===== src/rtl/ss_display_arbiter.sv =====
// Round-robin owner of the two 4-digit seven-segment banks with a minimum dwell per owner.
// Define SS_DISPLAY_LZ_BLANK_EN to blank the anodes of leading-zero nibbles.
module ss_display_arbiter #(
    parameter int NREQ         = 4,
    parameter int SCAN_DIV     = 100000,
    parameter int DWELL_FRAMES = 256
) (
    input  logic                   CLK,
    input  logic                   RST,
    input  logic [NREQ-1:0]        req,
    input  logic [32*NREQ-1:0]     req_data,
    output logic [NREQ-1:0]        grant,
    output logic [3:0]             digit0,
    output logic [3:0]             digit1,
    output logic [3:0]             D0_AN,
    output logic [3:0]             D1_AN
);

    localparam int IW = $clog2(NREQ);
    localparam int PW = $clog2(SCAN_DIV);
    localparam int DW = (DWELL_FRAMES > 1) ? $clog2(DWELL_FRAMES) : 1;
    localparam logic [PW-1:0] PCNT_MAX  = PW'(SCAN_DIV - 1);
    localparam logic [DW-1:0] DWELL_MAX = DW'(DWELL_FRAMES - 1);
    localparam logic [IW-1:0] LAST_RST  = IW'(NREQ - 1);

    typedef enum logic [0:0] {ST_IDLE = 1'b0, ST_OWN = 1'b1} state_t;

    // First asserted request searching upward from prev+1; prev itself is tried last.
    function automatic logic [IW-1:0] rr_pick(input logic [NREQ-1:0] r, input logic [IW-1:0] prev);
        logic [IW-1:0] pick;
        int            idx;
        pick = prev;
        for (int i = NREQ; i >= 1; i--) begin
            idx = (int'(prev) + i) % NREQ;
            if (r[idx]) pick = IW'(idx);
        end
        return pick;
    endfunction

    logic [PW-1:0]   pcnt_q, pcnt_d;
    logic [1:0]      sel_q, sel_d;
    state_t          state_q;
    logic [NREQ-1:0] grant_q;
    logic [31:0]     snap_q;
    logic [DW-1:0]   dwell_q;
    logic [IW-1:0]   last_q;

    logic            tick_s, frame_end_s, switch_s, other_req_s;
    logic [IW-1:0]   pick_s;
    logic [31:0]     pick_data_s, owner_data_s;

    // Prescaler, digit select and owner-switch decision.
    always_comb begin
        tick_s       = (pcnt_q == PCNT_MAX);
        pcnt_d       = tick_s ? {PW{1'b0}} : pcnt_q + PW'(1);
        sel_d        = tick_s ? sel_q + 2'd1 : sel_q;
        frame_end_s  = tick_s && (sel_q == 2'd3);
        pick_s       = rr_pick(req, last_q);
        pick_data_s  = req_data[32*int'(pick_s) +: 32];
        owner_data_s = req_data[32*int'(last_q) +: 32];
        other_req_s  = |(req & ~grant_q);
        switch_s     = !req[last_q] || ((dwell_q == DWELL_MAX) && other_req_s);
    end

    // Ownership FSM; last_q doubles as the current owner index while in ST_OWN.
    always_ff @(posedge CLK or posedge RST) begin
        if (RST) begin
            pcnt_q  <= {PW{1'b0}};
            sel_q   <= 2'd0;
            state_q <= ST_IDLE;
            grant_q <= {NREQ{1'b0}};
            snap_q  <= 32'h0000_0000;
            dwell_q <= {DW{1'b0}};
            last_q  <= LAST_RST;
        end else begin
            pcnt_q <= pcnt_d;
            sel_q  <= sel_d;
            case (state_q)
                ST_IDLE: begin
                    if (|req) begin
                        state_q <= ST_OWN;
                        grant_q <= NREQ'(1) << pick_s;
                        snap_q  <= pick_data_s;
                        dwell_q <= {DW{1'b0}};
                        last_q  <= pick_s;
                    end else begin
                        grant_q <= {NREQ{1'b0}};
                    end
                end
                ST_OWN: begin
                    if (frame_end_s && switch_s && (|req)) begin
                        grant_q <= NREQ'(1) << pick_s;
                        snap_q  <= pick_data_s;
                        dwell_q <= {DW{1'b0}};
                        last_q  <= pick_s;
                    end else if (frame_end_s && switch_s) begin
                        state_q <= ST_IDLE;
                        grant_q <= {NREQ{1'b0}};
                        dwell_q <= {DW{1'b0}};
                    end else if (frame_end_s) begin
                        // Reload even if the owner has dropped its request.
                        snap_q <= owner_data_s;
                        if (dwell_q != DWELL_MAX) begin
                            dwell_q <= dwell_q + DW'(1);
                        end
                    end
                end
                default: begin
                    state_q <= ST_IDLE;
                    grant_q <= {NREQ{1'b0}};
                end
            endcase
        end
    end

`ifdef SS_DISPLAY_LZ_BLANK_EN
    logic [2:0] lead_s;

    // Index (bank,sel) of the most significant nonzero nibble; 7 keeps one digit lit for zero.
    always_comb begin
        lead_s = 3'd7;
        for (int n = 7; n >= 0; n--) begin
            if (snap_q[31-4*n -: 4] != 4'h0) lead_s = 3'(n);
        end
    end
`endif

    // Display drive derived from registers only.
    always_comb begin
        grant  = grant_q;
        digit0 = 4'h0;
        digit1 = 4'h0;
        D0_AN  = 4'hF;
        D1_AN  = 4'hF;
        if (state_q == ST_OWN) begin
            digit0 = snap_q[31-4*int'(sel_q) -: 4];
            digit1 = snap_q[15-4*int'(sel_q) -: 4];
`ifdef SS_DISPLAY_LZ_BLANK_EN
            D0_AN[sel_q] = ({1'b0, sel_q} < lead_s) ? 1'b1 : 1'b0;
            D1_AN[sel_q] = ({1'b1, sel_q} < lead_s) ? 1'b1 : 1'b0;
`else
            D0_AN[sel_q] = 1'b0;
            D1_AN[sel_q] = 1'b0;
`endif
        end else begin
            digit0 = 4'h0;
            digit1 = 4'h0;
        end
    end

endmodule


===== config.mk =====
export PLATFORM = asap7
export DESIGN_NAME = ss_display_arbiter
export DESIGN_NICKNAME = d
export VERILOG_FILES = /design/src/rtl/ss_display_arbiter.sv
export SDC_FILE = /design/constraint.sdc
export NUM_CORES = 1
export LEC_CHECK = 0
export BUFFER_PORTS_ARGS = -buffer_cell BUFx2_ASAP7_75t_R
export CAP_MARGIN = 20
export CORE_ASPECT_RATIO = 2
export CORE_MARGIN = 1.5
export CORE_UTILIZATION = 50
export CORNER = BC
export CTS_CLUSTER_SIZE = 20
export DETAILED_ROUTE_END_ITERATION = 8
export GPL_ROUTABILITY_DRIVEN = 0
export GPL_TIMING_DRIVEN = 0
export PLACE_DENSITY = 0.75
export SYNTH_ARGS = -nofsm -noshare
export SYNTH_HDL_FRONTEND = slang
export SYNTH_SLANG_ARGS = --single-unit

===== constraint.sdc =====
# times in ps, capacitances in fF
create_clock -name CLK -period 480 [get_ports CLK]
set_clock_uncertainty 5 [all_clocks]
set_input_delay 96 -clock CLK [delete_from_list [all_inputs] [get_ports CLK]]
set_output_delay 96 -clock CLK [all_outputs]
set_load 5 [all_outputs]

===== asap7_excerpts/config.mk =====
# Some lines of asap7/config.mk
# A value set with ?= is a default, which the design's own settings replace.
export DONT_USE_CELLS          = *x1p*_ASAP7* *xp*_ASAP7*
export DONT_USE_CELLS          += SDF* ICG*
export PLACE_DENSITY ?= 0.60
export MIN_ROUTING_LAYER       ?= M2
export MIN_CLK_ROUTING_LAYER   ?= M4
export MAX_ROUTING_LAYER       ?= M7

===== asap7_excerpts/tech.lef =====
# Some lines of asap7/lef/asap7_tech_1x_201209.lef
LAYER M2
  TYPE ROUTING ;
  DIRECTION HORIZONTAL ;
  WIDTH 0.018 ;
  PITCH 0.045 0.036 ;
END M2
LAYER M3
  TYPE ROUTING ;
  DIRECTION VERTICAL ;
  PITCH 0.036 ;
  WIDTH 0.018 ;
END M3
LAYER M4
  TYPE ROUTING ;
  DIRECTION HORIZONTAL ;
  PITCH 0.048 ;
  WIDTH 0.024 ;
END M4
LAYER M5
  TYPE ROUTING ;
  DIRECTION VERTICAL ;
  PITCH 0.048 ;
  WIDTH 0.024 ;
END M5
LAYER M6
  TYPE ROUTING ;
  DIRECTION HORIZONTAL ;
  PITCH 0.064 ;
  WIDTH 0.032 ;
END M6
LAYER M7
  TYPE ROUTING ;
  DIRECTION VERTICAL ;
  PITCH 0.064 ;
  WIDTH 0.032 ;
  TYPE ROUTING ;
  DIRECTION VERTICAL ;
END M7
# Some lines of asap7/lef/asap7sc7p5t_28_R_1x_220121a.lef
SITE asap7sc7p5t
  CLASS CORE ;
  SIZE 0.054 BY 0.270 ;
END asap7sc7p5t

===== asap7_excerpts/setRC.tcl =====
# Some lines of asap7/setRC.tcl
# kohm/um and fF/um, for estimates until the routed wires are extracted.
set_layer_rc -layer M2 -resistance 4.62311E-02 -capacitance 1.84542E-01
set_layer_rc -layer M3 -resistance 3.63251E-02 -capacitance 1.53955E-01
set_layer_rc -layer M4 -resistance 2.03083E-02 -capacitance 1.89434E-01
set_layer_rc -layer M5 -resistance 1.93005E-02 -capacitance 1.71593E-01
set_layer_rc -layer M6 -resistance 1.18619E-02 -capacitance 1.76146E-01
set_layer_rc -layer M7 -resistance 1.25311E-02 -capacitance 1.47030E-01
set_wire_rc -signal -resistance 3.23151E-02 -capacitance 1.73323E-01
set_wire_rc -clock -resistance 5.13971E-02 -capacitance 1.44549E-01

===== asap7_excerpts/cells.lib =====
/* Parts of the Liberty data used for synthesis and timing (excerpt, values as in the source).
   Cells: for some kinds of gate, the type with the most instances after synthesis. It also covers
   part of the worst setup path after synthesis. Some of that path's arcs have their delay table,
   with only the index points near the path's slews and loads. Where several tables fit an arc's
   edges, the slowest sets its delay; tables that set no delay on this path are left out. Units and
   nominal conditions, the same in each file, are given once. Everything else is left out. */
/* asap7/lib/NLDM/asap7sc7p5t_AO_RVT_FF_nldm_211120.lib.gz */
library (asap7sc7p5t_AO_RVT_FF_nldm_211120) {
  delay_model : table_lookup;
  capacitive_load_unit (1,ff);
  leakage_power_unit : "1pW";
  time_unit : "1ps";
  voltage_unit : "1V";
  nom_temperature : 0;
  nom_voltage : 0.77;
  operating_conditions (PVT_0P77V_0C) {
    process : 1;
    temperature : 0;
    voltage : 0.77;
  }
  lu_table_template (delay_template_7x7_x1) {
    variable_1 : input_net_transition;
    variable_2 : total_output_net_capacitance;
  }
  cell (AO21x1_ASAP7_75t_R) {
    area : 0.08748;
    leakage_power () {
      value : 82.0151;
    }
    pin (Y) {
      direction : output;
      function : "(A1 * A2) + (B)";
      max_capacitance : 46.08;
    }
    pin (A1) {
      direction : input;
      capacitance : 0.620008;
    }
    pin (A2) {
      direction : input;
      capacitance : 0.634173;
    }
    pin (B) {
      direction : input;
      capacitance : 0.634463;
    }
  }
  cell (AO221x1_ASAP7_75t_R) {
    area : 0.1458;
    pin (Y) {
      direction : output;
      function : "(A1 * A2) + (B1 * B2) + (C)";
      max_capacitance : 46.08;
      timing () {
        related_pin : "B2";
        timing_sense : positive_unate;
        timing_type : combinational;
        when : "(A1 * !A2 * B1 * !C)";
        cell_rise (delay_template_7x7_x1) {
          index_1 ("10, 20");
          index_2 ("0.72, 1.44");
          values ( \
            "17.6585, 20.2573", \
            "19.414, 21.9975" \
          );
        }
      }
    }
    pin (A1) {
      direction : input;
      capacitance : 0.524398;
    }
    pin (A2) {
      direction : input;
      capacitance : 0.490212;
    }
    pin (B1) {
      direction : input;
      capacitance : 0.570435;
    }
    pin (B2) {
      direction : input;
      capacitance : 0.537586;
    }
    pin (C) {
      direction : input;
      capacitance : 0.534412;
    }
  }
  cell (AOI211x1_ASAP7_75t_R) {
    area : 0.17496;
    pin (Y) {
      direction : output;
      function : "(!A1 * !B * !C) + (!A2 * !B * !C)";
      max_capacitance : 46.08;
      timing () {
        related_pin : "A2";
        timing_sense : negative_unate;
        timing_type : combinational;
        cell_fall (delay_template_7x7_x1) {
          index_1 ("20, 40");
          index_2 ("0.72, 1.44");
          values ( \
            "15.9487, 18.989", \
            "20.3911, 24.2984" \
          );
        }
      }
    }
    pin (A1) {
      direction : input;
      capacitance : 0.91577;
    }
    pin (A2) {
      direction : input;
      capacitance : 0.997;
    }
    pin (B) {
      direction : input;
      capacitance : 0.975073;
    }
    pin (C) {
      direction : input;
      capacitance : 1.05968;
    }
  }
  cell (AOI21x1_ASAP7_75t_R) {
    area : 0.11664;
    pin (Y) {
      direction : output;
      function : "(!A1 * !B) + (!A2 * !B)";
      max_capacitance : 23.04;
      timing () {
        related_pin : "B";
        timing_sense : negative_unate;
        timing_type : combinational;
        when : "(A1 * !A2)";
        cell_rise (delay_template_7x7_x1) {
          index_1 ("20, 40");
          index_2 ("0.36, 0.72");
          values ( \
            "10.1169, 11.4443", \
            "12.9424, 14.6526" \
          );
        }
      }
    }
    pin (A1) {
      direction : input;
      capacitance : 1.23979;
    }
    pin (A2) {
      direction : input;
      capacitance : 1.08977;
    }
    pin (B) {
      direction : input;
      capacitance : 1.24162;
    }
  }
}
/* asap7/lib/NLDM/asap7sc7p5t_INVBUF_RVT_FF_nldm_220122.lib.gz */
library (asap7sc7p5t_INVBUF_RVT_FF_nldm_211120) {
  lu_table_template (delay_template_7x7_x1) {
    variable_1 : input_net_transition;
    variable_2 : total_output_net_capacitance;
  }
  cell (BUFx2_ASAP7_75t_R) {
    area : 0.0729;
    leakage_power () {
      value : 86.9786;
    }
    pin (Y) {
      direction : output;
      function : "A";
      max_capacitance : 92.16;
      timing () {
        related_pin : "A";
        timing_sense : positive_unate;
        timing_type : combinational;
        cell_rise (delay_template_7x7_x1) {
          index_1 ("10, 20, 40, 80");
          index_2 ("5.76, 11.52, 23.04");
          values ( \
            "20.7855, 28.5441, 43.7948", \
            "23.4934, 31.2509, 46.5124", \
            "27.2907, 35.1222, 50.3904", \
            "32.3042, 40.0777, 55.4388" \
          );
        }
      }
    }
    pin (A) {
      direction : input;
      capacitance : 0.577042;
    }
  }
  cell (INVx1_ASAP7_75t_R) {
    area : 0.04374;
    leakage_power () {
      value : 32.6162;
    }
    pin (Y) {
      direction : output;
      function : "!A";
      max_capacitance : 46.08;
    }
    pin (A) {
      direction : input;
      capacitance : 0.683716;
    }
  }
}
/* asap7/lib/NLDM/asap7sc7p5t_OA_RVT_FF_nldm_211120.lib.gz */
library (asap7sc7p5t_OA_RVT_FF_nldm_211120) {
  lu_table_template (delay_template_7x7_x1) {
    variable_1 : input_net_transition;
    variable_2 : total_output_net_capacitance;
  }
  cell (OA21x2_ASAP7_75t_R) {
    area : 0.10206;
    pin (Y) {
      direction : output;
      function : "(A1 * B) + (A2 * B)";
      max_capacitance : 92.16;
      timing () {
        related_pin : "B";
        timing_sense : positive_unate;
        timing_type : combinational;
        when : "(A1 * !A2)";
        cell_fall (delay_template_7x7_x1) {
          index_1 ("5, 10");
          index_2 ("1.44, 2.88");
          values ( \
            "12.4676, 14.6307", \
            "14.1212, 16.2854" \
          );
        }
      }
    }
    pin (A1) {
      direction : input;
      capacitance : 0.618357;
    }
    pin (A2) {
      direction : input;
      capacitance : 0.64849;
    }
    pin (B) {
      direction : input;
      capacitance : 0.636321;
    }
  }
}
/* asap7/lib/NLDM/asap7sc7p5t_SIMPLE_RVT_FF_nldm_211120.lib.gz */
library (asap7sc7p5t_SIMPLE_RVT_FF_nldm_250407) {
  lu_table_template (delay_template_7x7) {
    variable_1 : input_net_transition;
    variable_2 : total_output_net_capacitance;
  }
  cell (AND2x2_ASAP7_75t_R) {
    area : 0.08748;
    cell_leakage_power : 91.3895;
    leakage_power () {
      value : 91.3895;
    }
    pin (Y) {
      direction : output;
      function : "(A * B)";
      max_capacitance : 92.16;
    }
    pin (A) {
      direction : input;
      capacitance : 0.565527;
    }
    pin (B) {
      direction : input;
      capacitance : 0.577011;
    }
  }
  cell (NAND2x1_ASAP7_75t_R) {
    area : 0.08748;
    pin (Y) {
      direction : output;
      function : "(!A) + (!B)";
      max_capacitance : 46.08;
      timing () {
        related_pin : "B";
        timing_sense : negative_unate;
        timing_type : combinational;
        cell_rise (delay_template_7x7) {
          index_1 ("5, 10, 20");
          index_2 ("0.72, 1.44, 2.88, 5.76");
          values ( \
            "6.22961, 8.31209, 12.2772, 19.9626", \
            "7.80387, 9.91639, 13.8902, 21.6295", \
            "10.0462, 12.84, 17.2648, 25.0184" \
          );
        }
      }
    }
    pin (A) {
      direction : input;
      capacitance : 1.07898;
    }
    pin (B) {
      direction : input;
      capacitance : 1.08055;
    }
  }
  cell (OR3x1_ASAP7_75t_R) {
    area : 0.08748;
    pin (Y) {
      direction : output;
      function : "(A) + (B) + (C)";
      max_capacitance : 46.08;
      timing () {
        related_pin : "C";
        timing_sense : positive_unate;
        timing_type : combinational;
        cell_fall (delay_template_7x7) {
          index_1 ("5, 10");
          index_2 ("0.72, 1.44");
          values ( \
            "19.7481, 22.3152", \
            "20.6325, 23.1986" \
          );
        }
      }
    }
    pin (A) {
      direction : input;
      capacitance : 0.653695;
    }
    pin (B) {
      direction : input;
      capacitance : 0.613187;
    }
    pin (C) {
      direction : input;
      capacitance : 0.646268;
    }
  }
}
/* asap7/lib/NLDM/asap7sc7p5t_SEQ_RVT_FF_nldm_220123.lib */
library (asap7sc7p5t_SEQ_RVT_FF_nldm_220123) {
  cell (DFFASRHQNx1_ASAP7_75t_R) {
    area : 0.37908;
    leakage_power () {
      value : 190.671;
    }
    pin (QN) {
      direction : output;
      function : "IQN";
      max_capacitance : 46.08;
    }
    pin (CLK) {
      direction : input;
      capacitance : 0.503152;
    }
    pin (D) {
      direction : input;
      capacitance : 0.623429;
    }
    pin (RESETN) {
      direction : input;
      capacitance : 0.802909;
    }
    pin (SETN) {
      direction : input;
      capacitance : 1.16446;
    }
    ff (IQN,IQNN) {
      clear : "!SETN";
      clocked_on : "CLK";
      next_state : "!D";
      preset : "!RESETN";
    }
  }
}

; ---- After elaboration in Yosys (flattened, before gate mapping)
; Cells that the tools add are included.
[word_totals]
reg_bits = 66
elab_cells = 109
output_inout_bits = 20
[op_classes]
bitwise = 8
order_cmp = 7
eq_ne = 11
n_mux = 46
shift = 5
n_reduce_logical = 16
addsub = 9
[ops]
columns = operator, n
row1 = 128-bit by 8-bit variable part select with 32-bit output, 2
row2 = 32-bit two-way mux, 4
row3 = 32-bit one-hot mux with 2 select lines, 1
row4 = 8-bit two-way mux, 5
row5 = 35-bit by 5-bit variable part select with 4-bit output, 1
row6 = 35-bit by 6-bit variable part select with 4-bit output, 1
row7 = 4-bit two-way mux, 6
row8 = 17-bit by 1-bit adder with 17-bit output (second input constant), 1
row9 = 17-bit equality test (second input constant), 1
row10 = 17-bit two-way mux, 1
row11 = 3-bit by 4-bit less-than comparator with 1-bit output (second input constant), 4
row12 = 8-bit one-hot mux with 2 select lines, 1
row13 = 1-bit two-way mux, 13
row14 = 2-bit two-way mux, 6
row15 = 1-bit binary-select mux with 2-bit select, 5
row16 = 8-bit by 1-bit adder with 8-bit output (second input constant), 1
row17 = 8-bit equality test (second input constant), 1
row18 = 4-bit by 1-bit != test with 1-bit output (second input constant), 2
row19 = 8-bit != test (second input constant), 1
row20 = 4-bit NOT, 2
row21 = 4-bit one-hot mux with 2 select lines, 1
row22 = 2-bit OR reduction, 4
row23 = 4-bit OR reduction, 2
row24 = 2-bit by 1-bit adder with 2-bit output (second input constant), 3
row25 = 22 further kinds, 33

; ---- Logic depth before layout (Yosys ltp)
[depth]
depth_word = 13
depth_mapped = 10
ltp_nobuf = 6

; ---- Least setup slack after synthesis
; No wires, ideal clock.
[synth_timing]
path_type = input to register
start = input req[1]
end = register snap_q[0]
n_path_buf = 2
arrival_time_ps = 247.0
slack_ps = 213.1
path_stages = 8
setup_time_ps = 14.9
path_cell_list = OR3x1 -> OA21x2 -> NAND2x1 -> BUFx2 -> BUFx2 -> AOI211x1 -> AOI21x1 -> AO221x1
[synth_between]
elab_chain_len = 10
word_cells_on_any_way = 34
cone_classes = 3 x eq/ne / 1 x shift / 21 x mux / 1 x bitwise / 8 x reduce/logical
[synth_rtl]
columns = element, line
row1 = from (decl), 10  ; input logic [NREQ-1:0] req,
row2 = 1-bit binary-select mux with 2-bit select, 35  ; if (r[idx]) pick = IW'(idx);
row3 = 1-bit two-way mux (not written as such) (2 in a row), 35
row4 = 2-bit two-way mux (4 in a row), 35
row5 = 128-bit by 8-bit variable part select with 32-bit output, 59  ; pick_data_s = req_data[32*int'(pick_s) +: 32];
row6 = "32-bit two-way mux, on equally long branches", "91, 80"
row7 = 32-bit one-hot mux with 2 select lines, 78  ; case (state_q)
row8 = to (signal assigned), 83  ; snap_q <= pick_data_s;
row9 = to (signal assigned), 93  ; snap_q <= pick_data_s;
row10 = to (signal assigned), 102  ; snap_q <= owner_data_s;
row11 = to (decl), 44  ; logic [31:0] snap_q;
; Parallel ways exist; a longest one is shown, timed or not. The select of a mux whose other input is x is not followed.
; A chain may end at the register's enable or synchronous reset.

; ---- Worst setup path in the final report
[layout_timing]
start = register sel_q[1]
end = output digit1[0]
[layout_between]
elab_chain_len = 3
[layout_rtl]
columns = element, line
row1 = from (decl), 41  ; logic [1:0] sel_q, sel_d;
row2 = from (signal assigned), 77  ; sel_q <= sel_d;
row3 = 4-bit by 4-bit subtractor with 5-bit output, 137  ; digit1 = snap_q[15-4*int'(sel_q) -: 4];
row4 = 35-bit by 5-bit variable part select with 4-bit output, 137
row5 = 4-bit two-way mux, 135  ; if (state_q == ST_OWN) begin
row6 = to (decl), 14  ; output logic [3:0] digit1,
; Every way passes these cells.

; ---- Cells and area after synthesis, for the excerpt's cell types
[synth_cells_by_type]
columns = cell_type, n, total_area_um2
row1 = AND2x2, 78, 6.823
row2 = AO21x1, 74, 6.474
row3 = BUFx2, 74, 5.395
row4 = DFFASRHQNx1, 66, 25.019
row5 = AOI21x1, 66, 7.698
row6 = INVx1, 59, 2.581
row7 = AO221x1, 37, 5.395
row8 = AOI211x1, 33, 5.774
row9 = NAND2x1, 25, 2.187
row10 = OR3x1, 16, 1.400
row11 = OA21x2, 15, 1.531
row12 = other types (23), 260, 26.696
row13 = total, 803, 96.972

; ---- Slew, load and delay along the worst setup path after synthesis
; No wires, ideal clock.
[synth_path_start]
path_type = input to register
port_arrival_ps = 96.0
[synth_arcs]
columns = cell_type, arc, edge_in_out, input_slew_ps, fanout, output_load_fF, cell_delay_ps
row1 = OR3x1, C->Y, fall->fall, 0.0, 1, 0.63, 18.5
row2 = OA21x2, B->Y, fall->fall, 8.1, 3, 2.23, 14.7
row3 = NAND2x1, B->Y, fall->rise, 10.1, 3, 1.73, 10.7
row4 = BUFx2, A->Y, rise->rise, 16.8, 10, 8.20, 25.9
row5 = BUFx2, A->Y, rise->rise, 27.2, 10, 9.81, 30.3
row6 = AOI211x1, A2->Y, rise->fall, 32.1, 1, 1.24, 21.2
row7 = AOI21x1, B->Y, fall->rise, 25.6, 1, 0.54, 11.6
row8 = AO221x1, B2->Y, rise->rise, 13.5, 1, 0.62, 17.9
[synth_path_end]
arrival_time_ps = 247.0
t_required_ps = 460.1
slack_ps = 213.1

==> impl_metrics.json <==
{
  "clock-sinks": 66,
  "die-width_um": 12.8,
  "status": "complete, no violations",
  "post_synth_and_or_nand_nor_area_fraction": 0.276,
  "syn_avg_cell_area_um2": 0.121,
  "finish.cell_count_without_fillers": 1182,
  "postSynthRegisterBits": 66,
  "r2r_cells": 9,
  "post-dp-hpwl_mm": 2.34,
  "p_leak_nw": 67.2,
  "synth_fa_ha_area_frac": 0,
  "die_y_um": 22.7,
  "critical_path_arrival_ps": 227,
  "synthesis.yosys.warnings": 1,
  "cts.root.buffer_cell": "BUFx4_ASAP7_75t_R",
  "holdWs_ps": 36.1,
  "seqCellArea_um2": 25.0,
  "number_of_h_tree_levels": 3,
  "ctsHoldBuffers": 0,
  "synth_flop_cell": "DFFASRHQNx1_ASAP7_75t_R",
  "min_to": "pcnt_q[0]$_DFF_PP0_",
  "route.vias.total": 8789,
  "avgRoutedWirePerCell_um": 2.43,
  "synth.lib_cells_used.distinct": 34,
  "finalInstanceArea_um2": 117,
  "synth_xor_area_frac": 0.0149,
  "fill_cells": 1178,
  "dr.first_iter.drc_count": 204,
  "rsz0062_at_grt": "false",
  "path_clk_slew_ps": 17,
  "critical_path.reg2reg.startpoint": "last_q[0]$_DFFE_PP1P_",
  "worst_slew_slack_as_a_fraction_of_its_limit": 0.603,
  "place.port_buffers": 153,
  "synth-compound-area-share": 0.357,
  "cts_post_setup_buffers_inserted": 0,
  "num_io_pins": 154,
  "vdd.ir_drop.worst_mv": 1.39,
  "timing.hold.worst.start": "pcnt_q[0]$_DFF_PP0_",
  "cell_area_after_synthesis_um2": 97.0,
  "critical_path.startpoint_type": "flip-flop",
  "timing.setup.critical_path_class": "reg2out",
  "critical_path.reg2reg.endpoint": "snap_q[31]$_DFFE_PP0P_",
  "track_usage": 0.118,
  "area_growth_syn_to_layout_pct": 20.8,
  "postCtsResizedCells": 0,
  "combinational_family_with_the_most_area_after_synthesis": "compound AO/OA/AOI/OAI gates",
  "worst_hold_path_type": "reg2reg",
  "synth_area_leaders": "DFFASRHQNx1_ASAP7_75t_R 26%, AOI21x1_ASAP7_75t_R 7.9%, AND2x2_ASAP7_75t_R 7.0%, AND3x1_ASAP7_75t_R 6.8%, AO21x1_ASAP7_75t_R 6.7%",
  "yosys.area.top_type_share": 0.258,
  "grt_max_degree": 36,
  "synth_common_cells": "78 x AND2x2_ASAP7_75t_R, 75 x AND3x1_ASAP7_75t_R, 74 x AO21x1_ASAP7_75t_R, 74 x BUFx2_ASAP7_75t_R",
  "drcViolationCount": 0,
  "max-cap-violations": 0,
  "post-route-min-period_ps": 328,
  "gate_count_post_synth": 803,
  "start_util": 0.508,
  "cts_buffer_depth": 2,
  "achievable-frequency_mhz": 3050,
  "detail_route.vias_per_cell": 7.44,
  "cp.required_ps": 379,
  "timing.final.hold_violations": 0,
  "totalNegativeSetupSlack_ps": 0,
  "place_inst": 1166,
  "grt_pass1_vias": 8465,
  "worst_skew_pair.late_latency_ps": 49,
  "finalCritPeriodShare": 0.684,
  "synth_top_cell_by_area": "DFFASRHQNx1_ASAP7_75t_R",
  "maxSlewViolCount": 0,
  "yosysSeqAreaShare": 0.258,
  "ys_async_sr_fraction": 1.00,
  "tritoncts_buffer_count": 9,
  "count_of_antenna_diodes_in_the_layout": 0,
  "timing.critical_path.fanout_max": 10,
  "routed_wl_mm": 2.87,
  "power.density_cell_area_nw_per_um2": 3380,
  "drtPass1Iterations": 4,
  "first_pass_grt_wire_length_mm": 4.35,
  "setup_violations": 0,
  "pre_cts_slack_ps": 167,
  "grt_overflow_total": 0,
  "core-area_um2": 191,
  "slew_of_the_pin_with_the_lowest_slew_margin_ps": 127,
  "cts_tree": "built",
  "final_nets": 1167,
  "multi_input_area_um2": 62.9,
  "hold_depth": 0,
  "number_of_antenna_violating_nets_in_the_routed_design": 0,
  "placementRows": 72,
  "detailed_place.area_um2": 116,
  "crit_path_end_kind": "output port",
  "fin_worst_setup_slack_ps": 152,
  "post_route_cells_drive_above_1_share": 0.434,
  "synth.most_common_cell": "AND2x2_ASAP7_75t_R",
  "die-area_um2": 292,
  "worst-r2r-setup-slack_ps": 204
}
## kinds of logic (layout without fill, tap and decap cells)
| group | after synthesis | after routing |
|---|---|---|
| AND/OR/NAND/NOR | 294 | 294 |
| AO/OA/AOI/OAI | 289 | 289 |
| XOR/XNOR | 9 | 9 |
| flip-flops | 66 | 66 |
| other | 1 | 66 |
| buffers and inverters | 144 | 314 |
## power by group
group / internal, mW / switching, mW / leakage, nW
logic: 0.0602 / 0.0684 / 59.2
clock network: 0.0702 / 0.0797 / 1.24
registers: 0.117 / 0 / 6.75
total: 0.248 / 0.148 / 67.2
## layout make-up
cell class              count  share of cell area
multi-input cells         592               0.537
flip-flops and latches     66               0.214
repair buffers            154              0.0979
plain buffers              85              0.0553
well taps                 144              0.0358
tie cells                  66              0.0246
inverters                  59              0.0222
clock buffers              12              0.0114
clock inverters             4             0.00261
## flip-flops by register name, summed over array words and instances (netlist names)
signal / flops
snap_q: 32
pcnt_q: 17
dwell_q: 8
grant: 4
last_q: 2
sel_q: 2
state_q: 1
## metrics by stage
step,utilization,total power [mW]
2_1_floorplan,-,0.204
3_3_place_gp,0.603,0.246
3_5_place_dp,0.605,0.248
4_1_cts,0.613,0.395
5_1_grt,0.613,0.408
6_report,0.613,0.396
## layout by cell type (no fill, tap or decap), types with 2 or more instances in the layout
master                   netlist  routed
AND5x1_ASAP7_75t_R             2       2
AO221x1_ASAP7_75t_R           37      37
OA21x2_ASAP7_75t_R            15      15
NAND2x1_ASAP7_75t_R           25      25
OAI21x1_ASAP7_75t_R            8       8
XOR2x2_ASAP7_75t_R             3       3
AND4x1_ASAP7_75t_R            36      36
AND3x1_ASAP7_75t_R            75      75
BUFx4_ASAP7_75t_R              0       9
AOI21x1_ASAP7_75t_R           66      66
OR2x2_ASAP7_75t_R             39      39
BUFx8_ASAP7_75t_R              0       2
OR5x1_ASAP7_75t_R              2       2
OR3x1_ASAP7_75t_R             16      16
NOR2x1_ASAP7_75t_R             9       9
XNOR2x2_ASAP7_75t_R            6       6
AOI211x1_ASAP7_75t_R          33      33
AO22x1_ASAP7_75t_R             3       3
BUFx3_ASAP7_75t_R              9       9
DFFASRHQNx1_ASAP7_75t_R       66      66
AND2x2_ASAP7_75t_R            78      78
AO21x1_ASAP7_75t_R            74      74
BUFx6f_ASAP7_75t_R             2       2
INVx3_ASAP7_75t_R              0       3
BUFx2_ASAP7_75t_R             74     228
OA211x2_ASAP7_75t_R           49      49
OR4x1_ASAP7_75t_R              8       8
TIEHIx1_ASAP7_75t_R            1      66
INVx1_ASAP7_75t_R             59      58
## critical path, cell delays in order, from the launching register on
cell and delay (ps):
DFFASRHQNx1_ASAP7_75t_R 40, BUFx2_ASAP7_75t_R 27, BUFx2_ASAP7_75t_R 35, NAND2x1_ASAP7_75t_R 8, OA211x2_ASAP7_75t_R 26, OA21x2_ASAP7_75t_R 19, BUFx2_ASAP7_75t_R 20
## layer usage
| metal | vias up | track usage | routed length, um |
|---|---|---|---|
| M7 | - | 0 | 0 |
| M6 | 2 | 0 | 0 |
| M5 | 2 | 0.0526 | 200 |
| M4 | 138 | 0.0334 | 267 |
| M3 | 612 | 0.272 | 1560 |
| M2 | 4726 | 0.210 | 842 |
| M1 | 3309 | - | - |
## worst max path at each step
stage                          from                     end  slack, ps
2_1_floorplan                   RST   last_q[0]$_DFFE_PP1P_        204
3_5_place_dp                 req[1]  snap_q[31]$_DFFE_PP0P_        167
3_3_place_gp                    RST   last_q[0]$_DFFE_PP1P_        138
5_1_grt        sel_q[1]$_DFFE_PP0P_               digit0[2]        145
6_report       sel_q[1]$_DFFE_PP0P_               digit1[0]        152
4_1_cts        sel_q[1]$_DFFE_PP0P_               digit1[0]        152
(Power assumes the default switching activity.)
